This run uses the IHP SG13G2 PDK with a modified .lib file. The gates' delay, capacitance and power values were changed, so the results differ from those of the original IHP SG13G2. The other PDK files (.lef, .gds, wire RC) are unchanged.

### config.mk
export PLATFORM = ihp-sg13g2
export DESIGN_NAME = ahb_bus_arbiter
export DESIGN_NICKNAME = d
export VERILOG_FILES = /design/src/rtl/ahb_bus_arbiter.sv
export SDC_FILE = /design/constraint.sdc
export NUM_CORES = 1
export LEC_CHECK = 0
export BUFFER_PORTS_ARGS = -buffer_cell sg13g2_buf_2
export CORE_MARGIN = 24
export CORE_UTILIZATION = 57
export CTS_CLUSTER_DIAMETER = 100
export DETAILED_ROUTE_END_ITERATION = 7
export LIB_FILES = /design/modified/sg13g2_stdcell_typ_1p20V_25C.lib
export PLACE_DENSITY = 0.86
export SYNTH_ARGS = -nofsm -noshare
export SYNTH_HDL_FRONTEND = slang
export SYNTH_SLANG_ARGS = --single-unit
### constraint.sdc
create_clock -name ahb_clk_in -period 2.2 [get_ports ahb_clk_in]
set_input_delay 0.44 -clock ahb_clk_in [delete_from_list [all_inputs] [get_ports ahb_clk_in]]
set_output_delay 0.44 -clock ahb_clk_in [all_outputs]
set_load 0.02 [all_outputs]
### src/rtl/ahb_bus_arbiter.sv
// Round-robin AHB arbiter that keeps fixed-length bursts and locked sequences intact,
// and tracks which master owns the address and data phases for the bus mux.
module ahb_bus_arbiter #(
  parameter int AHB_MASTER_NUM     = 4,
  parameter int AHB_MASTER_IDX_W   = $clog2(AHB_MASTER_NUM),
  parameter int AHB_DEFAULT_MASTER = 0
) (
  input  logic                        ahb_clk_in,
  input  logic                        ahb_rstn_in,
  input  logic [AHB_MASTER_NUM-1:0]   ahb_busreq_in,
  input  logic [AHB_MASTER_NUM-1:0]   ahb_lock_in,
  input  logic [1:0]                  ahb_trans_in,
  input  logic [2:0]                  ahb_burst_in,
  input  logic                        ahb_ready_in,
  output logic [AHB_MASTER_NUM-1:0]   ahb_grant_out,
  output logic [AHB_MASTER_IDX_W-1:0] ahb_master_out,
  output logic [AHB_MASTER_IDX_W-1:0] ahb_data_master_out,
  output logic                        ahb_mastlock_out
);
  localparam int N = AHB_MASTER_NUM;
  localparam int W = AHB_MASTER_IDX_W;

  localparam logic [1:0] TRANS_IDLE   = 2'd0;
  localparam logic [1:0] TRANS_BUSY   = 2'd1;
  localparam logic [1:0] TRANS_NONSEQ = 2'd2;
  localparam logic [1:0] TRANS_SEQ    = 2'd3;

  localparam logic [W-1:0] DEF_IDX   = W'(AHB_DEFAULT_MASTER);
  localparam logic [N-1:0] DEF_GRANT = {{(N-1){1'b0}}, 1'b1} << AHB_DEFAULT_MASTER;

  typedef enum logic [2:0] {
    ARB_IDLE      = 3'd0,
    ARB_GRANT     = 3'd1,
    ARB_BURST     = 3'd2,
    ARB_LOCK      = 3'd3,
    ARB_LOCK_LAST = 3'd4
  } arb_state_t;

  function automatic logic [N-1:0] idx_to_onehot(input logic [W-1:0] idx);
    logic [N-1:0] r;
    r      = {N{1'b0}};
    r[idx] = 1'b1;
    return r;
  endfunction

  function automatic logic [W-1:0] onehot_to_idx(input logic [N-1:0] oh);
    logic [W-1:0] r;
    r = {W{1'b0}};
    for (int i = 0; i < N; i++) begin
      if (oh[i]) r = W'(i);
      else       r = r;
    end
    return r;
  endfunction

  // Scan from the farthest candidate back to ptr+1 so the nearest requester wins.
  // MSB of the result flags that any requester was found.
  function automatic logic [W:0] rr_pick(input logic [N-1:0] req, input logic [W-1:0] ptr);
    logic [W:0]   r;
    logic [W-1:0] idx;
    r = {1'b0, DEF_IDX};
    for (int i = N; i >= 1; i--) begin
      idx = W'((int'(ptr) + i) % N);
      if (req[idx]) r = {1'b1, idx};
      else          r = r;
    end
    return r;
  endfunction

  // Remaining SEQ beats after the NONSEQ beat, minus the final one.
  function automatic logic [3:0] burst_beats(input logic [2:0] burst);
    logic [3:0] r;
    case (burst)
      3'd2, 3'd3: r = 4'd2;
      3'd4, 3'd5: r = 4'd6;
      3'd6, 3'd7: r = 4'd14;
      default:    r = 4'd0;
    endcase
    return r;
  endfunction

  arb_state_t   state_r, state_nxt_s;
  logic [3:0]   cnt_r, cnt_nxt_s;
  logic [W-1:0] ptr_r, ptr_nxt_s;
  logic [N-1:0] grant_r, grant_nxt_s;
  logic [W-1:0] master_r, data_master_r;
  logic         mastlock_r, mastlock_nxt_s;
  logic         arb_en_s;
  logic [W-1:0] grant_idx_s;
  logic         owner_req_s, owner_lock_s, any_req_s;
  logic [W:0]   pick_s;

  assign grant_idx_s  = onehot_to_idx(grant_r);
  assign owner_req_s  = ahb_busreq_in[grant_idx_s];
  assign owner_lock_s = ahb_lock_in[grant_idx_s];
  assign any_req_s    = |ahb_busreq_in;

  // Next state, beat counter, mastlock and arbitration enable
  always_comb begin
    state_nxt_s    = state_r;
    cnt_nxt_s      = cnt_r;
    mastlock_nxt_s = mastlock_r;
    arb_en_s       = 1'b0;
    case (state_r)
      ARB_IDLE, ARB_GRANT: begin
        if (owner_lock_s && (ahb_trans_in != TRANS_IDLE)) begin
          // Lock is checked first so a locked burst is tracked as a lock.
          state_nxt_s    = ARB_LOCK;
          cnt_nxt_s      = 4'd0;
          mastlock_nxt_s = 1'b1;
        end else if ((ahb_trans_in == TRANS_NONSEQ) && (ahb_burst_in >= 3'd2)) begin
          state_nxt_s    = ARB_BURST;
          cnt_nxt_s      = burst_beats(ahb_burst_in);
          mastlock_nxt_s = 1'b0;
        end else if (((ahb_trans_in == TRANS_SEQ) || (ahb_trans_in == TRANS_BUSY)) && owner_req_s) begin
          // Undefined-length INCR continuing: owner keeps the bus.
          state_nxt_s    = ARB_GRANT;
          mastlock_nxt_s = 1'b0;
        end else begin
          state_nxt_s    = any_req_s ? ARB_GRANT : ARB_IDLE;
          mastlock_nxt_s = 1'b0;
          arb_en_s       = 1'b1;
        end
      end
      ARB_BURST: begin
        mastlock_nxt_s = 1'b0;
        if (ahb_trans_in == TRANS_SEQ) begin
          if (cnt_r == 4'd0) begin
            if (owner_lock_s) begin
              state_nxt_s    = ARB_LOCK;
              mastlock_nxt_s = 1'b1;
            end else begin
              state_nxt_s = ARB_GRANT;
              arb_en_s    = 1'b1;
            end
          end else begin
            cnt_nxt_s = cnt_r - 4'd1;
          end
        end else if (ahb_trans_in == TRANS_BUSY) begin
          cnt_nxt_s = cnt_r;
        end else begin
          cnt_nxt_s   = 4'd0;
          state_nxt_s = ARB_GRANT;
          arb_en_s    = 1'b1;
        end
      end
      ARB_LOCK: begin
        mastlock_nxt_s = 1'b1;
        if (owner_lock_s) state_nxt_s = ARB_LOCK;
        else              state_nxt_s = ARB_LOCK_LAST;
      end
      ARB_LOCK_LAST: begin
        mastlock_nxt_s = 1'b0;
        state_nxt_s    = ARB_GRANT;
        arb_en_s       = 1'b1;
      end
      default: begin
        state_nxt_s    = ARB_IDLE;
        cnt_nxt_s      = 4'd0;
        mastlock_nxt_s = 1'b0;
        arb_en_s       = 1'b1;
      end
    endcase
  end

  // Round-robin grant selection; pointer moves only when the grant changes
  always_comb begin
    pick_s      = rr_pick(ahb_busreq_in, ptr_r);
    grant_nxt_s = grant_r;
    ptr_nxt_s   = ptr_r;
    if (arb_en_s) begin
      if (pick_s[W]) begin
        grant_nxt_s = idx_to_onehot(pick_s[W-1:0]);
        if (pick_s[W-1:0] != grant_idx_s) ptr_nxt_s = pick_s[W-1:0];
        else                               ptr_nxt_s = ptr_r;
      end else begin
        grant_nxt_s = DEF_GRANT;
        ptr_nxt_s   = ptr_r;
      end
    end else begin
      grant_nxt_s = grant_r;
      ptr_nxt_s   = ptr_r;
    end
  end

  // All state and outputs advance only on HREADY; reset wins immediately
  always_ff @(posedge ahb_clk_in) begin
    if (!ahb_rstn_in) begin
      state_r       <= ARB_IDLE;
      cnt_r         <= 4'd0;
      ptr_r         <= DEF_IDX;
      grant_r       <= DEF_GRANT;
      master_r      <= DEF_IDX;
      data_master_r <= DEF_IDX;
      mastlock_r    <= 1'b0;
    end else if (ahb_ready_in) begin
      state_r       <= state_nxt_s;
      cnt_r         <= cnt_nxt_s;
      ptr_r         <= ptr_nxt_s;
      grant_r       <= grant_nxt_s;
      master_r      <= grant_idx_s;
      data_master_r <= master_r;
      mastlock_r    <= mastlock_nxt_s;
    end
  end

  assign ahb_grant_out       = grant_r;
  assign ahb_master_out      = master_r;
  assign ahb_data_master_out = data_master_r;
  assign ahb_mastlock_out    = mastlock_r;

  ahb_bus_arbiter_chk #(
    .N (N),
    .W (W)
  ) u_chk (
    .clk         (ahb_clk_in),
    .rstn        (ahb_rstn_in),
    .ready       (ahb_ready_in),
    .grant       (grant_r),
    .master      (master_r),
    .data_master (data_master_r),
    .mastlock    (mastlock_r)
  );
endmodule

// Structural invariants: grant stays one-hot out of reset and nothing moves in a wait state.
module ahb_bus_arbiter_chk #(
  parameter int N = 4,
  parameter int W = 2
) (
  input logic         clk,
  input logic         rstn,
  input logic         ready,
  input logic [N-1:0] grant,
  input logic [W-1:0] master,
  input logic [W-1:0] data_master,
  input logic         mastlock
);
  a_grant_onehot: assert property (@(posedge clk) rstn |-> $onehot(grant));

  a_wait_hold: assert property (@(posedge clk) (rstn && !ready) |=>
    ($stable(grant) && $stable(master) && $stable(data_master) && $stable(mastlock)));
endmodule

### ihp-sg13g2_excerpts/config.mk
# Some lines of ihp-sg13g2/config.mk
# The design's config.mk overrides what is set with ?=.
export DONT_USE_CELLS += \
sg13g2_lgcp_1 \
sg13g2_sighold \
sg13g2_slgcp_1 \
sg13g2_dfrbp_2
export MIN_ROUTING_LAYER    ?= Metal2
export MAX_ROUTING_LAYER    ?= Metal5
### ihp-sg13g2_excerpts/tech.lef
# Some lines of ihp-sg13g2/lef/sg13g2_tech.lef
LAYER Metal2
  TYPE ROUTING ;
  DIRECTION VERTICAL ;
  PITCH 0.48 ;
  WIDTH 0.20 ;
END Metal2
LAYER Metal3
  TYPE ROUTING ;
  DIRECTION HORIZONTAL ;
  PITCH 0.42 ;
  WIDTH 0.20 ;
END Metal3
LAYER Metal4
  TYPE ROUTING ;
  DIRECTION VERTICAL ;
  PITCH 0.48 ;
  WIDTH 0.20 ;
END Metal4
LAYER Metal5
  TYPE ROUTING ;
  DIRECTION HORIZONTAL ;
  PITCH 0.42 ;
  WIDTH 0.20 ;
END Metal5
# Some lines of ihp-sg13g2/lef/sg13g2_stdcell.lef
SITE CoreSite
  CLASS CORE ;
  SIZE 0.48 BY 3.78 ;
END CoreSite
### ihp-sg13g2_excerpts/setRC.tcl
# Some lines of ihp-sg13g2/setRC.tcl
# Resistance in kohm and capacitance in pF, per um of wire. Final timing uses extracted values instead.
set_layer_rc -layer Metal2 -resistance 2.53519E-03 -capacitance 1.69121E-04
set_layer_rc -layer Metal3 -resistance 1.54329E-03 -capacitance 1.82832E-04
set_layer_rc -layer Metal4 -resistance 6.31424E-04 -capacitance 1.66454E-04
set_layer_rc -layer Metal5 -resistance 6.84051E-04 -capacitance 8.57431E-05
set_wire_rc -signal -resistance 2.07259E-03 -capacitance 1.73072E-04
set_wire_rc -clock -resistance 2.48603E-03 -capacitance 1.44812E-04
### ihp-sg13g2_excerpts/modified/cells.lib
/* Modified .lib (not the original IHP SG13G2 values) */
/* An excerpt, not the whole library; the values are the modified ones that the flow read. It holds,
   for a selection of cell families, the type with the most total area after synthesis (run 1). It
   also covers part of the worst setup path after layout (run 1). Some of that path's arcs have
   their delay table, with only the index points near the path's slews and loads. Where several
   tables fit an arc's edges, the slowest sets its delay; tables that set no delay on this path are
   left out. Further tables are examples, with their first few index points only. Everything else is
   left out. */
/* /design/modified/sg13g2_stdcell_typ_1p20V_25C.lib (modified) */
library (sg13g2_stdcell_typ_1p20V_25C) {
  delay_model : table_lookup;
  capacitive_load_unit (1,pf);
  leakage_power_unit : "1pW";
  time_unit : "1ns";
  voltage_unit : "1V";
  nom_voltage : 1.2;
  power_lut_template (POWER_7x7ds1) {
    variable_1 : input_transition_time;
    variable_2 : total_output_net_capacitance;
  }
  lu_table_template (TIMING_DELAY_7x7ds1) {
    variable_1 : input_net_transition;
    variable_2 : total_output_net_capacitance;
  }
  power_lut_template (passive_POWER_7x1ds1) {
    variable_1 : input_transition_time;
  }
  cell (sg13g2_a21oi_1) {
    area : 9.072;
    cell_leakage_power : 90.4368;
    pin (Y) {
      direction : "output";
      function : "!((A1*A2)+B1)";
      timing () {
        related_pin : "A2";
        timing_sense : negative_unate;
        timing_type : combinational;
        cell_fall (TIMING_DELAY_7x7ds1) {
          index_1 ("0.174, 0.3294");
          index_2 ("0.001, 0.0234, 0.039");
          values ( \
            "0.113405, 0.257825, 0.341077", \
            "0.146055, 0.323959, 0.416882" \
          );
        }
      }
      internal_power () {
        related_pin : "B1";
        rise_power (POWER_7x7ds1) {
          index_1 ("0.0186, 0.0966, 0.174");
          index_2 ("0.001, 0.0234, 0.039");
          values ( \
            "0.00310874, 0.003729, 0.00367178", \
            "0.00302634, 0.00338401, 0.00345059", \
            "0.00323981, 0.0032779, 0.00336038" \
          );
        }
      }
    }
    pin (A1) {
      direction : "input";
      capacitance : 0.00268239;
      rise_capacitance : 0.00265747;
      fall_capacitance : 0.00270731;
    }
    pin (A2) {
      direction : "input";
      capacitance : 0.00271405;
      rise_capacitance : 0.00275528;
      fall_capacitance : 0.00267281;
    }
    pin (B1) {
      direction : "input";
      capacitance : 0.00256168;
      rise_capacitance : 0.00262443;
      fall_capacitance : 0.00249893;
    }
  }
  cell (sg13g2_a221oi_1) {
    area : 14.5152;
    pin (Y) {
      direction : "output";
      function : "!((A1*A2)+(B1*B2)+C1)";
      timing () {
        related_pin : "A2";
        timing_sense : negative_unate;
        timing_type : combinational;
        when : "(A1 * B1 * !B2 * !C1)";
        cell_rise (TIMING_DELAY_7x7ds1) {
          index_1 ("0.0186, 0.0966");
          index_2 ("0.001, 0.0234");
          values ( \
            "0.14709, 0.394666", \
            "0.184621, 0.433756" \
          );
        }
      }
      timing () {
        related_pin : "B1";
        timing_sense : negative_unate;
        timing_type : combinational;
        when : "(A1 * !A2 * B2 * !C1)";
        cell_rise (TIMING_DELAY_7x7ds1) {
          index_1 ("0.0966, 0.174");
          index_2 ("0.0234, 0.039");
          values ( \
            "0.404178, 0.575486", \
            "0.436377, 0.608116" \
          );
        }
      }
    }
    pin (A1) {
      direction : "input";
      capacitance : 0.00264023;
      rise_capacitance : 0.00261771;
      fall_capacitance : 0.00266275;
    }
    pin (A2) {
      direction : "input";
      capacitance : 0.0026722;
      rise_capacitance : 0.00271518;
      fall_capacitance : 0.00262923;
    }
    pin (B1) {
      direction : "input";
      capacitance : 0.00260283;
      rise_capacitance : 0.00259543;
      fall_capacitance : 0.00261024;
    }
    pin (B2) {
      direction : "input";
      capacitance : 0.00268833;
      rise_capacitance : 0.00274587;
      fall_capacitance : 0.00263079;
    }
    pin (C1) {
      direction : "input";
      capacitance : 0.00254175;
      rise_capacitance : 0.0026107;
      fall_capacitance : 0.0024728;
    }
  }
  cell (sg13g2_and2_1) {
    area : 9.072;
    cell_leakage_power : 173.389;
    pin (X) {
      direction : "output";
      function : "(A*B)";
      timing () {
        related_pin : "A";
        timing_sense : positive_unate;
        timing_type : combinational;
        cell_rise (TIMING_DELAY_7x7ds1) {
          index_1 ("0.0186, 0.0966");
          index_2 ("0.001, 0.0234");
          values ( \
            "0.100109, 0.203974", \
            "0.148716, 0.25405" \
          );
        }
      }
    }
    pin (A) {
      direction : "input";
      capacitance : 0.00205947;
      rise_capacitance : 0.00206094;
      fall_capacitance : 0.002058;
    }
    pin (B) {
      direction : "input";
      capacitance : 0.00205426;
      rise_capacitance : 0.0020975;
      fall_capacitance : 0.00201102;
    }
  }
  cell (sg13g2_buf_1) {
    area : 7.2576;
    pin (X) {
      direction : "output";
      function : "A";
      timing () {
        related_pin : "A";
        timing_sense : positive_unate;
        timing_type : combinational;
        cell_rise (TIMING_DELAY_7x7ds1) {
          index_1 ("0.3294, 0.6408");
          index_2 ("0.001, 0.0234, 0.039");
          values ( \
            "0.163477, 0.249326, 0.302809", \
            "0.211629, 0.30628, 0.359304" \
          );
        }
      }
    }
    pin (A) {
      direction : "input";
      capacitance : 0.00187861;
      rise_capacitance : 0.00190297;
      fall_capacitance : 0.00185426;
    }
  }
  cell (sg13g2_buf_16) {
    area : 45.36;
    cell_leakage_power : 1787.15;
    pin (X) {
      direction : "output";
      function : "A";
    }
    pin (A) {
      direction : "input";
      capacitance : 0.0141514;
      rise_capacitance : 0.0143887;
      fall_capacitance : 0.0139141;
    }
  }
  cell (sg13g2_buf_2) {
    area : 9.072;
    pin (X) {
      direction : "output";
      function : "A";
      timing () {
        related_pin : "A";
        timing_sense : positive_unate;
        timing_type : combinational;
        cell_rise (TIMING_DELAY_7x7ds1) {
          index_1 ("0.0186, 0.0966");
          index_2 ("0.001, 0.0468");
          values ( \
            "0.068964, 0.155228", \
            "0.115015, 0.202609" \
          );
        }
      }
    }
    pin (A) {
      direction : "input";
      capacitance : 0.00217399;
      rise_capacitance : 0.00221029;
      fall_capacitance : 0.00213768;
    }
  }
  cell (sg13g2_dfrbpq_1) {
    area : 48.9888;
    cell_leakage_power : 342.046;
    pin (Q) {
      direction : "output";
      function : "IQ";
      timing () {
        related_pin : "CLK";
        timing_sense : non_unate;
        timing_type : rising_edge;
        cell_rise (TIMING_DELAY_7x7ds1) {
          index_1 ("0.0186, 0.0966");
          index_2 ("0.001, 0.0234, 0.039");
          values ( \
            "0.154749, 0.21934, 0.262223", \
            "0.191944, 0.257105, 0.300103" \
          );
        }
      }
    }
    pin (CLK) {
      direction : "input";
      capacitance : 0.00218805;
      rise_capacitance : 0.00234579;
      fall_capacitance : 0.00200402;
      internal_power () {
        rise_power (passive_POWER_7x1ds1) {
          index_1 ("0.0186, 0.0966, 0.174");
          values ( \
            "0.0152446, 0.0147115, 0.0147479" \
          );
        }
      }
    }
    pin (D) {
      direction : "input";
      capacitance : 0.0011215;
      rise_capacitance : 0.00111353;
      fall_capacitance : 0.00112948;
    }
    pin (RESET_B) {
      direction : "input";
      capacitance : 0.00401846;
      rise_capacitance : 0.00402631;
      fall_capacitance : 0.00401192;
    }
    ff (IQ,IQN) {
      clear : "RESET_B'";
      clocked_on : "CLK";
      next_state : "D";
    }
  }
  cell (sg13g2_inv_1) {
    area : 5.4432;
    cell_leakage_power : 61.7431;
    pin (Y) {
      direction : "output";
      function : "!(A)";
      timing () {
        related_pin : "A";
        timing_sense : negative_unate;
        timing_type : combinational;
        cell_fall (TIMING_DELAY_7x7ds1) {
          index_1 ("0.0186, 0.0966");
          index_2 ("0.001, 0.0234");
          values ( \
            "0.0377792, 0.137082", \
            "0.0754, 0.223915" \
          );
        }
      }
    }
    pin (A) {
      direction : "input";
      capacitance : 0.0028101;
      rise_capacitance : 0.00286082;
      fall_capacitance : 0.0027594;
    }
  }
  cell (sg13g2_mux2_1) {
    area : 18.144;
    cell_leakage_power : 150.267;
    pin (X) {
      direction : "output";
      function : "(!S*A0)+(S*A1)";
      timing () {
        related_pin : "A0";
        timing_sense : positive_unate;
        timing_type : combinational;
        cell_rise (TIMING_DELAY_7x7ds1) {
          index_1 ("0.0186, 0.0966, 0.174");
          index_2 ("0.001, 0.0234, 0.039");
          values ( \
            "0.101869, 0.192928, 0.250164", \
            "0.147661, 0.239148, 0.296509", \
            "0.178822, 0.271461, 0.329006" \
          );
        }
      }
    }
    pin (A0) {
      direction : "input";
      capacitance : 0.00236347;
      rise_capacitance : 0.00239956;
      fall_capacitance : 0.00232737;
    }
    pin (A1) {
      direction : "input";
      capacitance : 0.00245192;
      rise_capacitance : 0.00248787;
      fall_capacitance : 0.00241597;
    }
    pin (S) {
      direction : "input";
      capacitance : 0.00429276;
      rise_capacitance : 0.0043321;
      fall_capacitance : 0.00425343;
    }
  }
  cell (sg13g2_nand2_1) {
    area : 7.2576;
    cell_leakage_power : 66.6214;
    pin (Y) {
      direction : "output";
      function : "!(A*B)";
      timing () {
        related_pin : "A";
        timing_sense : negative_unate;
        timing_type : combinational;
        cell_rise (TIMING_DELAY_7x7ds1) {
          index_1 ("0.0186, 0.0966");
          index_2 ("0.001, 0.0234");
          values ( \
            "0.0297606, 0.113787", \
            "0.0572543, 0.169662" \
          );
        }
      }
      internal_power () {
        related_pin : "B";
        rise_power (POWER_7x7ds1) {
          index_1 ("0.0186, 0.0966");
          index_2 ("0.001, 0.0234, 0.039");
          values ( \
            "0.00193733, 0.00208386, 0.00205935", \
            "0.00178582, 0.00194866, 0.00195382" \
          );
        }
      }
    }
    pin (A) {
      direction : "input";
      capacitance : 0.00265506;
      rise_capacitance : 0.00269343;
      fall_capacitance : 0.00261668;
    }
    pin (B) {
      direction : "input";
      capacitance : 0.00273987;
      rise_capacitance : 0.00284835;
      fall_capacitance : 0.00263138;
    }
  }
  cell (sg13g2_nor2_1) {
    area : 7.2576;
    cell_leakage_power : 107.801;
    pin (Y) {
      direction : "output";
      function : "!(A+B)";
      timing () {
        related_pin : "A";
        timing_sense : negative_unate;
        timing_type : combinational;
        cell_rise (TIMING_DELAY_7x7ds1) {
          index_1 ("0.0186, 0.0966, 0.174");
          index_2 ("0.001, 0.0234");
          values ( \
            "0.049079, 0.202313", \
            "0.0767644, 0.238727", \
            "0.0918076, 0.270499" \
          );
        }
      }
    }
    pin (A) {
      direction : "input";
      capacitance : 0.00209807;
      rise_capacitance : 0.0020784;
      fall_capacitance : 0.00211773;
    }
    pin (B) {
      direction : "input";
      capacitance : 0.00201415;
      rise_capacitance : 0.00206501;
      fall_capacitance : 0.00196328;
    }
  }
  cell (sg13g2_o21ai_1) {
    area : 9.072;
    cell_leakage_power : 89.9144;
    pin (Y) {
      direction : "output";
      function : "!((A1+A2)*B1)";
      timing () {
        related_pin : "A2";
        timing_sense : negative_unate;
        timing_type : combinational;
        cell_fall (TIMING_DELAY_7x7ds1) {
          index_1 ("0.0186, 0.0966, 0.174");
          index_2 ("0.001, 0.0234");
          values ( \
            "0.0707803, 0.240611", \
            "0.112618, 0.303734", \
            "0.135488, 0.355774" \
          );
        }
      }
    }
    pin (A1) {
      direction : "input";
      capacitance : 0.0030344;
      rise_capacitance : 0.00311776;
      fall_capacitance : 0.00295103;
    }
    pin (A2) {
      direction : "input";
      capacitance : 0.00300654;
      rise_capacitance : 0.00317479;
      fall_capacitance : 0.00283829;
    }
    pin (B1) {
      direction : "input";
      capacitance : 0.00288867;
      rise_capacitance : 0.00296966;
      fall_capacitance : 0.00280768;
    }
  }
  cell (sg13g2_or4_1) {
    area : 14.5152;
    cell_leakage_power : 129.073;
    pin (X) {
      direction : "output";
      function : "(A+B+C+D)";
      timing () {
        related_pin : "A";
        timing_sense : positive_unate;
        timing_type : combinational;
        cell_rise (TIMING_DELAY_7x7ds1) {
          index_1 ("0.0186, 0.0966, 0.174");
          index_2 ("0.001, 0.0234, 0.039");
          values ( \
            "0.114159, 0.231853, 0.306525", \
            "0.186965, 0.304399, 0.379097", \
            "0.237274, 0.356796, 0.431222" \
          );
        }
      }
    }
    pin (A) {
      direction : "input";
      capacitance : 0.00196677;
      rise_capacitance : 0.00197678;
      fall_capacitance : 0.00195676;
    }
    pin (B) {
      direction : "input";
      capacitance : 0.00189783;
      rise_capacitance : 0.00192451;
      fall_capacitance : 0.00187117;
    }
    pin (C) {
      direction : "input";
      capacitance : 0.00187294;
      rise_capacitance : 0.00191168;
      fall_capacitance : 0.0018342;
    }
    pin (D) {
      direction : "input";
      capacitance : 0.00181054;
      rise_capacitance : 0.00188979;
      fall_capacitance : 0.00173129;
    }
  }
  cell (sg13g2_tiehi) {
    area : 7.2576;
    cell_leakage_power : 34.8397;
    pin (L_HI) {
      direction : "output";
      function : "1";
    }
  }
}
Results with the modified .lib:
# After elaboration in Yosys (flattened, before gate mapping)
# Cells that the tools add are included.
# totals
in_bits	16
ff_bits	18
out_inout_bits	9
# classes
mux	52
n_reduce_logical	18
n_lt_le_gt_ge	8
bitwise	1
addsub	5
eq_ne	18
# ops
cell	count
$mux W3	8
$mux W4	6
$pmux W4 S3	2
$mux W1	21
$lt A2 B3 Y1 const B	6
$eq A3 B3 Y1 const B	5
$bmux W1 S2	6
$eq A3 B2 Y1 const B	4
$ne A3 B3 Y1 const B	4
$pmux W3 S4	1
$mux W2	5
$reduce_or A2 Y1	5
$pmux W1 S3	2
$reduce_and A5 Y1	1
$add A2 B1 Y2 const B	2
$add A2 B2 Y2 const B	2
$eq A2 B2 Y1 const B	2
$logic_and A1 B1 Y1	4
$logic_not A4 Y1	1
$reduce_and A4 Y1	1
$reduce_or A4 Y1	1
$sub A4 B1 Y4 const B	1
$eq A3 B1 Y1 const B	1
$ge A3 B2 Y1 const B	1
other kinds (10)	10

# Depth between registers and ports, before layout
# Gate-level depths: netlist (run 1).
# depth
word_depth	12
depth_mapped	8
depth_no_buf	6

# Worst setup path after synthesis (run 1)
# OpenSTA, ideal clock, no wires.
# synth_timing
path_kind	input to register
startpoint	in ahb_busreq_in[3]
endpoint	reg ptr_r[0]
required_ps	2076
path_slack_ps	397
path_stages	6
setup_ps	124
arrival_ps	1679
n_path_buf	0
cell_sequence	nor2b_1 > o21ai_1 > and3_1 > mux4_1 > nor3_2 > mux2_1
# synth_between
elab_chain_cells	8
word_cells_on_any_way	21
cone_classes	eq/ne: 1; mux: 18; reduce/logical: 2
# synth_lines
item	line	source
start, declared	10	input logic [AHB_MASTER_NUM-1:0] ahb_busreq_in,
$bmux W1 S2 (on tied branches)	94, 64	
$mux W1 (on tied branches)	94, 64	
$logic_and A1 B1 Y1 / $mux W3 (equally long branches)	115, 64	
$mux W1 / $mux W3 (equally long branches)	115, 64	
$mux W1 / $mux W3 (equally long branches)	111, 64	
$mux W1 / $mux W3 (equally long branches)	106, 64	
$pmux W1 S3 / $ne A2 B2 Y1 (equally long branches)	104, 174	
$reduce_and A4 Y1 (no source line)	n/a	
end signal, assigned	199	ptr_r <= ptr_nxt_s;
end, declared	84	logic [W-1:0] ptr_r, ptr_nxt_s;
# Several ways; a longest one is shown, not always the timed one. The select of a mux whose other input is x is not followed.
# A chain may end at the register's enable or synchronous reset.

# Worst setup path in the final report (run 1)
# layout_timing
startpoint	in ahb_trans_in[0]
endpoint	reg grant_r[2] (netlist: ahb_grant_out[2])
# layout_between
elab_chain_cells	8
word_cells_on_any_way	15
cone_classes	eq/ne: 3; mux: 6; reduce/logical: 6
# layout_lines
item	line	source
start, declared	12	input logic [1:0] ahb_trans_in,
$eq A2 B2 Y1 / $eq A2 B1 Y1 (equally long branches)	115, 127, 139	
$logic_or A1 B1 Y1	115	end else if (((ahb_trans_in == TRANS_SEQ) || (ahb_trans_in == TRANS_BUSY)) && owner_req_s) begin
$logic_and A1 B1 Y1	115	
$mux W1	115	
$mux W1	111	end else if ((ahb_trans_in == TRANS_NONSEQ) && (ahb_burst_in >= 3'd2)) begin
$mux W1	106	if (owner_lock_s && (ahb_trans_in != TRANS_IDLE)) begin
$pmux W1 S3 (*)	104	case (state_r)
$reduce_and A2 Y1 (no source line) (*)	n/a	
end signal, assigned	200	grant_r <= grant_nxt_s;
end, declared	85	logic [N-1:0] grant_r, grant_nxt_s;
# Every way passes the cells marked *; elsewhere a longest branch is shown, timed or not.

# The excerpt's cells in the synthesized netlist (run 1)
# synth_cells_by_type
cell	count	total_area_um2
dfrbpq_1	18	881.8
nand2_1	23	166.9
a21oi_1	18	163.3
o21ai_1	16	145.2
nor2_1	11	79.8
a221oi_1	5	72.6
and2_1	8	72.6
inv_1	11	59.9
mux2_1	3	54.4
buf_16	1	45.4
or4_1	3	43.5
buf_1	3	21.8
tiehi	1	7.3
other types (19)	55	602.3
all cells	176	2416.7

# Cell delays on the worst setup path of the routed design (run 1)
# Extracted parasitics: loads include the wires, and delays are computed at the effective capacitance, not at the whole load.
# layout_launch
path_kind	input to register
input_arrival_ns	0.4400
# layout_arcs
cell	arc	edges	wire_delay_in_ns	input_slew_ns	output_load_pF	cell_delay_ns
buf_2	A -> X	rise -> rise	0.0000	0.0001	0.0248	0.1024
inv_1	A -> Y	rise -> fall	0.0004	0.0730	0.0071	0.1002
a221oi_1	A2 -> Y	fall -> rise	0.0000	0.0701	0.0067	0.2350
a21oi_1	A2 -> Y	rise -> fall	0.0001	0.1867	0.0072	0.1570
a221oi_1	B1 -> Y	fall -> rise	0.0000	0.0997	0.0304	0.4819
buf_1	A -> X	rise -> rise	0.0006	0.5340	0.0116	0.2386
o21ai_1	A2 -> Y	rise -> fall	0.0000	0.0830	0.0056	0.1441
a21oi_1	A1 -> Y	fall -> rise	0.0000	0.1081	0.0020	0.1001
# layout_path_end
arrival_ns	2.0006
required_ns	2.2955
path_slack_ns	0.2949

Results with the modified .lib:
==> results of run 1 <==
## state kept, by name, indices dropped and copies added (netlist names)
register / flops
cnt_r: 4
state_r: 3
ahb_mastlock_out: 1
ahb_grant_out: 4
ahb_data_master_out: 2
ahb_master_out: 2
ptr_r: 2
## critical path: stages
cell             delay, ns
sg13g2_buf_2          0.10
sg13g2_inv_1          0.10
sg13g2_a221oi_1       0.24
sg13g2_a21oi_1        0.16
sg13g2_a221oi_1       0.48
sg13g2_buf_1          0.24
sg13g2_o21ai_1        0.14
sg13g2_a21oi_1        0.10
## layer usage
layer | global-route usage | vias to the layer above
Metal1 | - | 713
Metal2 | 0.162 | 640
Metal3 | 0.0713 | 78
Metal4 | 0.00340 | 2
Metal5 | 0 | -
## path summary, 6_finish.rpt
check                   start                to  slack (ns)
max           ahb_trans_in[0]  ahb_grant_out[2]        0.29
min          ahb_mastlock_out  ahb_mastlock_out        0.32
max reg2reg  ahb_grant_out[3]  ahb_grant_out[2]        0.31
min reg2reg  ahb_mastlock_out  ahb_mastlock_out        0.32
## synthesized netlist by cell type (3+ instances only)
cell	count	area, µm²
sg13g2_or4_1	3	43.5
sg13g2_nand2_1	23	167
sg13g2_nor3_1	4	36.3
sg13g2_inv_1	11	59.9
sg13g2_buf_1	3	21.8
sg13g2_nand4_1	3	32.7
sg13g2_nor2_1	11	79.8
sg13g2_a221oi_1	5	72.6
sg13g2_nand3_1	7	63.5
sg13g2_nor2b_1	8	72.6
sg13g2_a21o_1	4	50.8
sg13g2_mux2_1	3	54.4
sg13g2_o21ai_1	16	145
sg13g2_a21oi_1	18	163
sg13g2_and3_1	4	50.8
sg13g2_or3_1	3	38.1
sg13g2_and2_1	8	72.6
sg13g2_nand2b_1	10	90.7
sg13g2_dfrbpq_1	18	882
## where the power goes
part	switching (mW)	total [mW]	internal [mW]
combinational	0.0859	0.165	0.0793
sequential	0.0119	0.653	0.641
clock	0.0634	0.125	0.0613
## metrics by stage
step | power [mW] | hold slack, ns
after global routing | 0.980 | 0.363
after CTS | 0.944 | 0.329
after detailed placement | 0.825 | 0.309
after floorplan | 0.783 | 0.327
final | 0.943 | 0.321
after global placement | 0.819 | 0.302
## cells by family (layout without fill, tap and decap cells)
family                 count (synthesis)  after routing  share of synthesized area
AND/OR/NAND/NOR                       91             91                      0.343
buffers and inverters                 17             52                     0.0616
other                                  1             18                    0.00300
AO/OA/AOI/OAI                         45             45                      0.189
multiplexers                           4              4                     0.0383
flip-flops                            18             18                      0.365
## area by class of cell
cell class | instances | area, µm² | area share
Multi-Input combinational cell | 140 | 1380 | 0.492
Sequential cell | 18 | 882 | 0.315
Timing Repair Buffer | 33 | 281 | 0.100
Tie cell | 18 | 131 | 0.0466
Inverter | 12 | 67.1 | 0.0239
Clock buffer | 7 | 63.5 | 0.0227
==> insert_results.sql, run 1 <==
INSERT INTO impl_metrics (metric_group, metric, value, unit) VALUES
('detailed_routing', 'routed_via_density', '6.29', ''),
('pwr', 'leakagePower', '60.8', 'nW'),
('sta', 'timing.final.crit_period', '1.91', 'ns'),
('detailed_routing', 'dr.pass1.iters', '4', ''),
('detailed_routing', 'wirelength_metal2', '2.72', 'mm'),
('sta', 'fin_ws', '0.295', 'ns'),
('sta', 'final-setup-viol-count', '0', ''),
('sta', 'drv_slew', '0', ''),
('detailed_routing', 'detailroute.via_count', '1433', ''),
('job', 'max_cap_viol_count', '0', ''),
('cts', 'clock_tree.root_cell', 'sg13g2_buf_2', ''),
('detailed_routing', 'postRouteAntennaNets', '0', ''),
('grt', 'grt_pass1_wl', '7.98', 'mm'),
('cts', 'clkTransAtPathRegs', '0.06', 'ns'),
('detailed_routing', 'post_dr_wirelength_cell', '21.5', 'µm'),
('placement', 'placement.cell_area', '0.00274', 'mm²'),
('layout', 'num_antenna_cells', '0', ''),
('cts', 'cts_setup_buffers', '0', ''),
('worst_setup_path', 'reg2regPathDepth', '8', ''),
('sta', 'drv_fanout', '0', ''),
('run_status', 'outcome', 'finished, final reports clean', ''),
('layout', 'proportion_of_layout_cells_with_a_drive_suffix_above_1', '0.154', ''),
('sta', 'rel_slew_slack', '0.787', ''),
('detailed_routing', 'drt-total-wl', '4.90', 'mm'),
('worst_setup_path', 'cp-start-kind', 'input port', ''),
('placement', 'post-dp-hpwl', '3.85', 'mm'),
('cts', 'max-clock-path-buffers', '2', ''),
('worst_setup_path', 'timing.critical_path.required', '2.30', 'ns'),
('pwr', 'p_per_area', '336', 'mW/mm²'),
('floorplan', 'n_tap_cell', '0', ''),
('placement', 'place.gp.congestion', '0.512', ''),
('grt', 'grt.total_usage', '0.0562', ''),
('layout', 'final_cell_area', '0.00280', 'mm²'),
('floorplan', 'top_level_ports', '25', ''),
('floorplan', 'dieHeight', '113', 'µm'),
('cts', 'quantity_of_gates_resized_following_cts', '0', ''),
('floorplan', 'die_width', '113', 'µm'),
('cts', 'cts_tree', 'done', ''),
('cts', 'cts_made_buffers', '5', ''),
('synth', 'avgSynthCellArea', '13.7', 'µm²'),
('synth', 'ys.flop_type', 'sg13g2_dfrbpq_1', ''),
('grt', 'gr-total-overflow', '0', ''),
('cts', 'htree_levels', '2', ''),
('floorplan', 'core_box_area', '0.00392', 'mm²'),
('detailed_routing', 'highest_routed_metal_layer', 'Metal5', ''),
('worst_setup_path', 'critical_path_class', 'input port to register', ''),
('grt', 'antenna_found_initial', '0', ''),
('sta', 'setup_total_negative_slack', '0', 'ns'),
('synth', 'synth_sequential_area_ratio', '0.365', ''),
('placement', 'numPortBuffers', '23', ''),
('layout', 'mostFrequentLayoutCells', 'sg13g2_buf_2, sg13g2_nand2_1, sg13g2_a21oi_1, sg13g2_dfrbpq_1, sg13g2_tiehi', ''),
('synth', 'post_synth_num_cell_types', '32', ''),
('layout', 'finalNonFillerCells', '228', ''),
('synth', 'syn-cell-area', '0.00242', 'mm²'),
('worst_hold_path', 'holdPathStages', '2', ''),
('sta', 'final_min_period_over_clock_period', '0.866', ''),
('sta', 'final-hold-violation-count', '0', ''),
('placement', 'dpl_cells', '221', ''),
('worst_setup_path', 'critical_path_peak_fanout', '7', ''),
('sta', 'fin_skew', '0.0191', 'ns'),
('layout', 'nFillCells', '196', ''),
('detailed_routing', 'wl_metal3', '1.79', 'mm'),
('layout', 'area_delta_synth_final', '16.0', '%'),
('sta', 'rsz0062_at_grt', 'no', ''),
('layout', 'mostFrequentLayoutCell', 'sg13g2_buf_2', ''),
('worst_setup_path', 'critPathArrivalTime', '2.00', 'ns'),
('cts', 'holdBufCountCts', '0', ''),
('synth', 'yosys_warnings', '1', ''),
('cts', 'clkSinkCount', '18', ''),
('synth', 'syn_inst', '176', ''),
('detailed_routing', 'drcViolationCount', '0', '');
Power figures use the tool's default switching activity.
==> run 2: changes to the inputs <==
--- a/config.mk
+++ b/config.mk
@@ -5,7 +5,8 @@
 export SDC_FILE = /design/constraint.sdc
 export NUM_CORES = 1
 export LEC_CHECK = 0
-export BUFFER_PORTS_ARGS = -buffer_cell sg13g2_buf_2
+export ABC_AREA = 1
+export BUFFER_PORTS_ARGS = -buffer_cell sg13g2_buf_1
 export CORE_MARGIN = 24
 export CORE_UTILIZATION = 57
 export CTS_CLUSTER_DIAMETER = 100
Results with the modified .lib:
==> insert_results.sql, run 2 <==
INSERT INTO impl_metrics (metric_group, metric, value, unit) VALUES
('floorplan', 'top_level_ports', '25', ''),
('grt', 'pin_count_of_the_biggest_net_entering_global_routing', '9', ''),
('worst_setup_path', 'worst_path_dominant_cell_family', 'simple AND/OR/NAND/NOR gates', ''),
('cts', 'cts_setup_buffers', '0', ''),
('sta', 'final_min_period_over_clock_period', '0.821', ''),
('synth', 'post_synth_num_cell_types', '26', ''),
('floorplan', 'floorplan.die_area', '0.0133', 'mm²'),
('synth', 'yosys_top_cell_by_area', 'sg13g2_dfrbpq_1', ''),
('detailed_routing', 'post_dr_wirelength_cell', '17.2', 'µm'),
('cts', 'quantity_of_gates_resized_following_cts', '0', ''),
('synth', 'ys.flop_type', 'sg13g2_dfrbpq_1', ''),
('worst_setup_path', 'slowest_stage', 'sg13g2_dfrbpq_1', ''),
('placement', 'place.gp.congestion', '0.479', ''),
('floorplan', 'die_width', '115', 'µm'),
('layout', 'num_antenna_cells', '0', ''),
('worst_setup_path', 'cp_endpoint_kind', 'register', ''),
('floorplan', 'dieHeight', '115', 'µm'),
('worst_setup_path', 'critical_path_buf_inv_count', '2', ''),
('grt', 'antenna_found_initial', '0', ''),
('grt', 'grt.total_usage', '0.0520', ''),
('synth', 'synthMostInstantiatedCell', 'sg13g2_nor2_1', ''),
('sta', 'rsz0062_at_grt', 'no', ''),
('synth', 'avgSynthCellArea', '11.8', 'µm²'),
('cts', 'clkTransAtPathRegs', '0.08', 'ns'),
('synth', 'post-synth-top-area-fraction', '0.343', ''),
('run_status', 'outcome', 'finished, final reports clean', ''),
('layout', 'proportion_of_layout_cells_with_a_drive_suffix_above_1', '0.109', ''),
('pwr', 'peakVddDrop', '4.30', 'mV'),
('floorplan', 'n_tap_cell', '0', ''),
('detailed_routing', 'drt_iter0_drc', '75', ''),
('placement', 'placement.setup.worst_slack', '0.285', 'ns'),
('worst_setup_path', 'timing.critical_path.required', '2.35', 'ns'),
('cts', 'cts_tree', 'done', ''),
('placement', 'post-dp-hpwl', '3.77', 'mm'),
('floorplan', 'floorplan.initialDensity', '0.599', ''),
('layout', 'area_delta_synth_final', '13.4', '%'),
('detailed_routing', 'drcViolationCount', '0', ''),
('synth', 'yosys_warnings', '1', ''),
('sta', 'fin_skew', '0.0235', 'ns'),
('sta', 'rel_slew_slack', '0.897', ''),
('worst_setup_path', 'critical_path_peak_fanout', '8', ''),
('worst_setup_path', 'critical-path-top-cell-by-count', 'sg13g2_nand2_1', ''),
('detailed_routing', 'detailroute.via_count', '1397', ''),
('detailed_routing', 'postRouteAntennaNets', '0', ''),
('worst_hold_path', 'holdPathStages', '2', ''),
('layout', 'mostFrequentLayoutCell', 'sg13g2_nor2_1', ''),
('pwr', 'p_per_area', '542', 'mW/mm²'),
('detailed_routing', 'dr_wl_metal4', '141', 'µm'),
('cts', 'clkSinkCount', '18', ''),
('placement', 'numPortBuffers', '23', ''),
('floorplan', 'fp-row-count', '17', ''),
('worst_hold_path', 'hp-class', 'register to register', ''),
('worst_setup_path', 'critical_path_depth', '14', ''),
('detailed_routing', 'drt-total-wl', '4.56', 'mm'),
('synth', 'syn-cell-area', '0.00257', 'mm²'),
('sta', 'timing.final.crit_period', '1.81', 'ns'),
('detailed_routing', 'wirelength_metal2', '2.69', 'mm'),
('worst_setup_path', 'cp_cell_sequence', 'nor2_2, inv_4, nand2_1, nor2_1, nor3_2, nor3_2, nand2_1, nand2_1, nor2_2, nor2_2, buf_1, nand3_1, nand2_1, nor2b_2', ''),
('sta', 'final-hold-violation-count', '0', ''),
('sta', 'final-setup-viol-count', '0', ''),
('sta', 'timing.fmax', '553', 'MHz'),
('worst_setup_path', 'critical_path_class', 'register to register', ''),
('sta', 'drv_slew', '0', ''),
('cts', 'clkLatencyLatePin', '0.25', 'ns'),
('layout', 'mostFrequentLayoutCells', 'sg13g2_nor2_1, sg13g2_nand2_1, sg13g2_buf_1, sg13g2_inv_1, sg13g2_nor3_1', ''),
('worst_setup_path', 'worst_path_largest_cell_delay', '0.28', 'ns'),
('floorplan', 'core_box_area', '0.00429', 'mm²'),
('cts', 'clock_tree.root_cell', 'sg13g2_buf_2', ''),
('synth', 'synth.cells.most_frequent', 'sg13g2_nor2_1, sg13g2_nand2_1, sg13g2_inv_1', ''),
('detailed_routing', 'wl_metal3', '1.73', 'mm'),
('cts', 'holdBufCountCts', '0', ''),
('synth', 'post_synth_main_area_contributors', 'sg13g2_dfrbpq_1, sg13g2_nor2_1, sg13g2_nand2_1', ''),
('synth', 'synth_sequential_area_ratio', '0.343', ''),
('grt', 'gr-total-overflow', '0', ''),
('grt', 'grt_pass1_wl', '7.64', 'mm'),
('cts', 'max-clock-path-buffers', '2', ''),
('sta', 'tightestPinTransition', '0.259', 'ns'),
('sta', 'setup_total_negative_slack', '0', 'ns'),
('detailed_routing', 'routed_via_density', '5.27', ''),
('worst_setup_path', 'critPathArrivalTime', '1.96', 'ns'),
('pwr', 'leakagePower', '68.7', 'nW'),
('grt', 'grt_pass1_vias', '1402', ''),
('worst_setup_path', 'cp-start-kind', 'register', ''),
('layout', 'finalNetCount', '281', ''),
('synth', 'yosys_register_bits', '18', ''),
('sta', 'drv_fanout', '0', ''),
('synth', 'syn_inst', '217', ''),
('job', 'max_cap_viol_count', '0', ''),
('cts', 'cts_made_buffers', '5', ''),
('worst_setup_path', 'reg2regPathDepth', '14', ''),
('sta', 'fin_ws', '0.393', 'ns'),
('cts', 'htree_levels', '2', ''),
('detailed_routing', 'dr.pass1.iters', '4', '');
-- run 2: worst paths after layout --
| kind | start | end | slack (ns) |
|---|---|---|---|
| setup / recovery | ahb_grant_out[3] | ptr_r[1] | 0.39 |
| setup reg to reg | ahb_grant_out[3] | ptr_r[1] | 0.39 |
| hold reg to reg | ahb_data_master_out[0] | ahb_data_master_out[0] | 0.32 |
| hold / removal | ahb_data_master_out[0] | ahb_data_master_out[0] | 0.32 |
-- run 2: logic make-up after synthesis --
kind of cell | Yosys count | share of synthesized area
AO/OA/AOI/OAI | 21 | 0.0848
XOR/XNOR | 4 | 0.0226
buffers and inverters | 31 | 0.0806
flip-flops | 18 | 0.343
other | 1 | 0.00283
AND/OR/NAND/NOR | 142 | 0.466
-- run 2: worst register-to-register path, stage by stage, from the launching register on --
cell             delay, ns
sg13g2_dfrbpq_1       0.28
sg13g2_nor2_2         0.09
sg13g2_inv_4          0.09
sg13g2_nand2_1        0.09
sg13g2_nor2_1         0.12
sg13g2_nor3_2         0.09
sg13g2_nor3_2         0.16
sg13g2_nand2_1        0.12
sg13g2_nand2_1        0.08
sg13g2_nor2_2         0.05
sg13g2_nor2_2         0.16
sg13g2_buf_1          0.16
sg13g2_nand3_1        0.11
sg13g2_nand2_1        0.07
sg13g2_nor2b_2        0.04
-- run 2: report_power, final --
group / switching (mW) / internal, mW / total (mW)
sequential: 0.0409 / 0.733 / 0.773
combinational: 0.386 / 0.289 / 0.675
clock: 0.0674 / 0.0614 / 0.129
-- run 2: through the flow --
step | power [mW] | instance area [µm²] | hold slack (ns) | utilization | instances
6_report | 1.58 | 2910 | 0.324 | 0.679 | 265
5_1_grt | 1.70 | 2910 | 0.355 | 0.679 | 265
4_1_cts | 1.58 | 2910 | 0.327 | 0.679 | 265
3_5_place_dp | 1.45 | 2850 | 0.302 | 0.664 | 258
3_3_place_gp | 1.44 | 2850 | 0.300 | 0.664 | 258
2_1_floorplan | 1.33 | 2690 | 0.295 | - | 234
-- run 2: cell type report --
class,count,area (µm²)
Inverter,29,176
Clock buffer,7,63.5
Timing Repair Buffer,26,189
Multi-Input combinational cell,167,1470
Sequential cell,18,882
Tie cell,18,131
Fill cell,252,1380
-- run 2: per-layer routing --
metal / up-vias / global-route usage / part of all wire
Metal5: - / 0 / 0
Metal4: 0 / 0 / 0.031
Metal3: 37 / 0.0709 / 0.38
Metal2: 577 / 0.147 / 0.59
Metal1: 783 / - / -
==> run 3: changes to the inputs <==
--- a/config.mk
+++ b/config.mk
@@ -5,7 +5,7 @@
 export SDC_FILE = /design/constraint.sdc
 export NUM_CORES = 1
 export LEC_CHECK = 0
-export ABC_AREA = 1
+export ABC_AREA = 0
 export BUFFER_PORTS_ARGS = -buffer_cell sg13g2_buf_1
 export CORE_MARGIN = 24
 export CORE_UTILIZATION = 57
==> constraint.sdc (replaced) <==
create_clock -name ahb_clk_in -period 1.7 [get_ports ahb_clk_in]
set_input_delay 0.34 -clock ahb_clk_in [delete_from_list [all_inputs] [get_ports ahb_clk_in]]
set_output_delay 0.34 -clock ahb_clk_in [all_outputs]
set_load 0.02 [all_outputs]
Results with the modified .lib:
==> insert_results.sql, run 3 (synthesized netlist as in run 1, its figures left out) <==
INSERT INTO impl_metrics (metric_group, metric, value, unit) VALUES
('floorplan', 'n_tap_cell', '0', ''),
('floorplan', 'top_level_ports', '25', ''),
('floorplan', 'core_box_area', '0.00392', 'mm²'),
('sta', 'tightestPinTransition', '0.307', 'ns'),
('placement', 'post-dp-hpwl', '4.74', 'mm'),
('worst_hold_path', 'hp-class', 'register to register', ''),
('cts', 'clkSinkCount', '18', ''),
('worst_setup_path', 'critPathArrivalTime', '1.81', 'ns'),
('detailed_routing', 'dr_wl_metal4', '579', 'µm'),
('layout', 'postLayoutCoreUtil', '0.819', ''),
('sta', 'drv_slew', '0', ''),
('run_status', 'outcome', 'finished, final reports clean', ''),
('worst_setup_path', 'r2r-start', 'ptr_r[0]', ''),
('sta', 'rsz0062_at_grt', 'yes', ''),
('cts', 'clkTransAtPathRegs', '0.07', 'ns'),
('cts', 'clkLatencyLatePin', '0.24', 'ns'),
('layout', 'num_antenna_cells', '0', ''),
('cts', 'htree_levels', '2', ''),
('layout', 'sequential_cell_area', '889', 'µm²'),
('pwr', 'p_per_area', '403', 'mW/mm²'),
('layout', 'mostFrequentLayoutCells', 'sg13g2_buf_1, sg13g2_nand2_1, sg13g2_a21oi_1, sg13g2_tiehi, sg13g2_o21ai_1', ''),
('grt', 'gr-total-overflow', '0', ''),
('floorplan', 'floorplan.initialDensity', '0.617', ''),
('sta', 'final-hold-violation-count', '0', ''),
('worst_setup_path', 'cp-start-kind', 'input port', ''),
('detailed_routing', 'wl_metal3', '2.07', 'mm'),
('floorplan', 'fp-row-count', '16', ''),
('sta', 'drv_fanout', '0', ''),
('placement', 'placement.setup.worst_slack', '-0.264', 'ns'),
('cts', 'holdBufCountCts', '0', ''),
('worst_setup_path', 'timing.critical_path.required', '1.83', 'ns'),
('worst_setup_path', 'critical_path_peak_fanout', '3', ''),
('layout', 'nFillCells', '160', ''),
('worst_setup_path', 'critical_path_class', 'input port to register', ''),
('cts', 'clock_tree.root_cell', 'sg13g2_buf_2', ''),
('job', 'max_cap_viol_count', '0', ''),
('grt', 'antenna_found_initial', '0', ''),
('grt', 'grt_pass1_wl', '9.27', 'mm'),
('worst_setup_path', 'worst_path_largest_cell_delay', '0.34', 'ns'),
('detailed_routing', 'postRouteAntennaNets', '0', ''),
('sta', 'timing.fmax', '594', 'MHz'),
('pwr', 'peakVddDrop', '7.50', 'mV'),
('floorplan', 'floorplan.die_area', '0.0128', 'mm²'),
('grt', 'grt.total_usage', '0.0660', ''),
('layout', 'mostFrequentLayoutCell', 'sg13g2_buf_1', ''),
('worst_hold_path', 'hold_path_end', 'ahb_data_master_out[1]', ''),
('detailed_routing', 'drt-total-wl', '5.93', 'mm'),
('grt', 'pin_count_of_the_biggest_net_entering_global_routing', '9', ''),
('layout', 'finalNetCount', '297', ''),
('layout', 'multi_input_area', '0.00140', 'mm²'),
('worst_hold_path', 'hold_path_startpoint', 'ahb_data_master_out[1]', ''),
('sta', 'setup_total_negative_slack', '0', 'ns'),
('pwr', 'leakagePower', '53.2', 'nW'),
('detailed_routing', 'detailroute.via_count', '1666', ''),
('cts', 'cts_tree', 'done', ''),
('layout', 'proportion_of_layout_cells_with_a_drive_suffix_above_1', '0.0996', ''),
('worst_setup_path', 'crit-reg2reg-capture', 'ptr_r[1]', ''),
('sta', 'fin_ws', '0.0171', 'ns'),
('detailed_routing', 'post_dr_wirelength_cell', '21.1', 'µm'),
('detailed_routing', 'drt_iter0_drc', '152', ''),
('sta', 'final-setup-viol-count', '0', ''),
('cts', 'cts_made_buffers', '5', ''),
('worst_hold_path', 'holdPathStages', '2', ''),
('detailed_routing', 'wirelength_metal2', '3.28', 'mm'),
('worst_setup_path', 'cp_cell_sequence', 'buf_2, nor2b_2, o21ai_1, and3_1, mux4_1, nor3_2, mux2_1', ''),
('placement', 'numPortBuffers', '23', ''),
('placement', 'place.gp.congestion', '0.517', ''),
('floorplan', 'dieHeight', '113', 'µm'),
('worst_setup_path', 'reg2regPathDepth', '6', ''),
('layout', 'area_delta_synth_final', '32.7', '%'),
('cts', 'max-clock-path-buffers', '2', ''),
('grt', 'grt_pass1_vias', '1487', ''),
('worst_setup_path', 'regToRegSetupSlack', '0.06', 'ns'),
('detailed_routing', 'routed_via_density', '5.93', ''),
('sta', 'rel_slew_slack', '0.877', ''),
('sta', 'timing.final.crit_period', '1.68', 'ns'),
('sta', 'fin_skew', '0.0119', 'ns'),
('detailed_routing', 'drcViolationCount', '0', ''),
('sta', 'final_min_period_over_clock_period', '0.990', ''),
('detailed_routing', 'dr.pass1.iters', '4', ''),
('worst_setup_path', 'slowest_stage', 'sg13g2_mux4_1', ''),
('worst_setup_path', 'cp_endpoint_kind', 'register', ''),
('floorplan', 'die_width', '113', 'µm');
-- run 3: changes by cell type in the layout (fill, tap and decap cells not counted), sizes merged, moves of 4 or more --
cell | previous run | this run
a21o | 0 | 4
a21oi | 10 | 19
and2 | 1 | 8
and3 | 0 | 4
buf | 33 | 93
inv | 29 | 12
nand2 | 27 | 23
nand2b | 2 | 10
nor2 | 67 | 12
nor2b | 13 | 9
nor3 | 22 | 5
o21ai | 4 | 16
-- run 3: per-layer routing --
| layer | track usage | vias up | part of all wire |
|---|---|---|---|
| Metal1 | - | 821 | - |
| Metal2 | 0.191 | 731 | 0.55 |
| Metal3 | 0.0831 | 114 | 0.35 |
| Metal4 | 0.00340 | 0 | 0.098 |
| Metal5 | 0 | - | 0 |
-- run 3: worst max path at each step --
stage	slack [ns]	cells past startpoint	to	start
after floorplan	0.006	6	ptr_r[0]	ahb_busreq_in[1]
after global placement	-0.13	7	ptr_r[0]	ahb_busreq_in[1]
after detailed placement	-0.26	8	cnt_r[1]	ahb_trans_in[0]
after CTS	0.009	7	ahb_grant_out[1]	state_r[1]
after global routing	-0.05	6	ptr_r[1]	ptr_r[0]
final	0.02	7	ptr_r[1]	ahb_busreq_in[3]
-- run 3: final cells by class --
class	count	share of cell area
sequential	18	0.277
multi-input combinational	140	0.436
timing repair buffer	86	0.206
inverter	12	0.0209
clock buffer	7	0.0198
tie	18	0.0407
-- run 3: where the power goes --
group	total, mW	switching (mW)	internal [mW]
Combinational	0.280	0.136	0.144
Sequential	0.847	0.0149	0.832
Clock	0.167	0.0871	0.0794
-- run 3: critical path, delay by kind of cell --
family | cells | cell delay (ns)
AO/OA/AOI/OAI | 1 | 0.21
buffers and inverters | 1 | 0.08
multiplexers | 2 | 0.59
AND/OR/NAND/NOR | 3 | 0.57
-- run 3: what timing repair did --
item                       in CTS  in global routing
setup buffers                   1                 15
pin swaps                       1                 10
resized for setup               0                 15
setup endpoints to repair       1                 10
-- run 3: metrics by stage --
step                total power [mW]  hold WS, ns  cell area [µm²]  std cells
finish                          1.29        0.332             3210        281
CTS                             1.26        0.336             3040        266
detailed placement              1.10        0.319             2970        258
global route                    1.34        0.353             3210        281
floorplan                       1.01        0.327             2540        193
global placement                1.08        0.297             2970        258
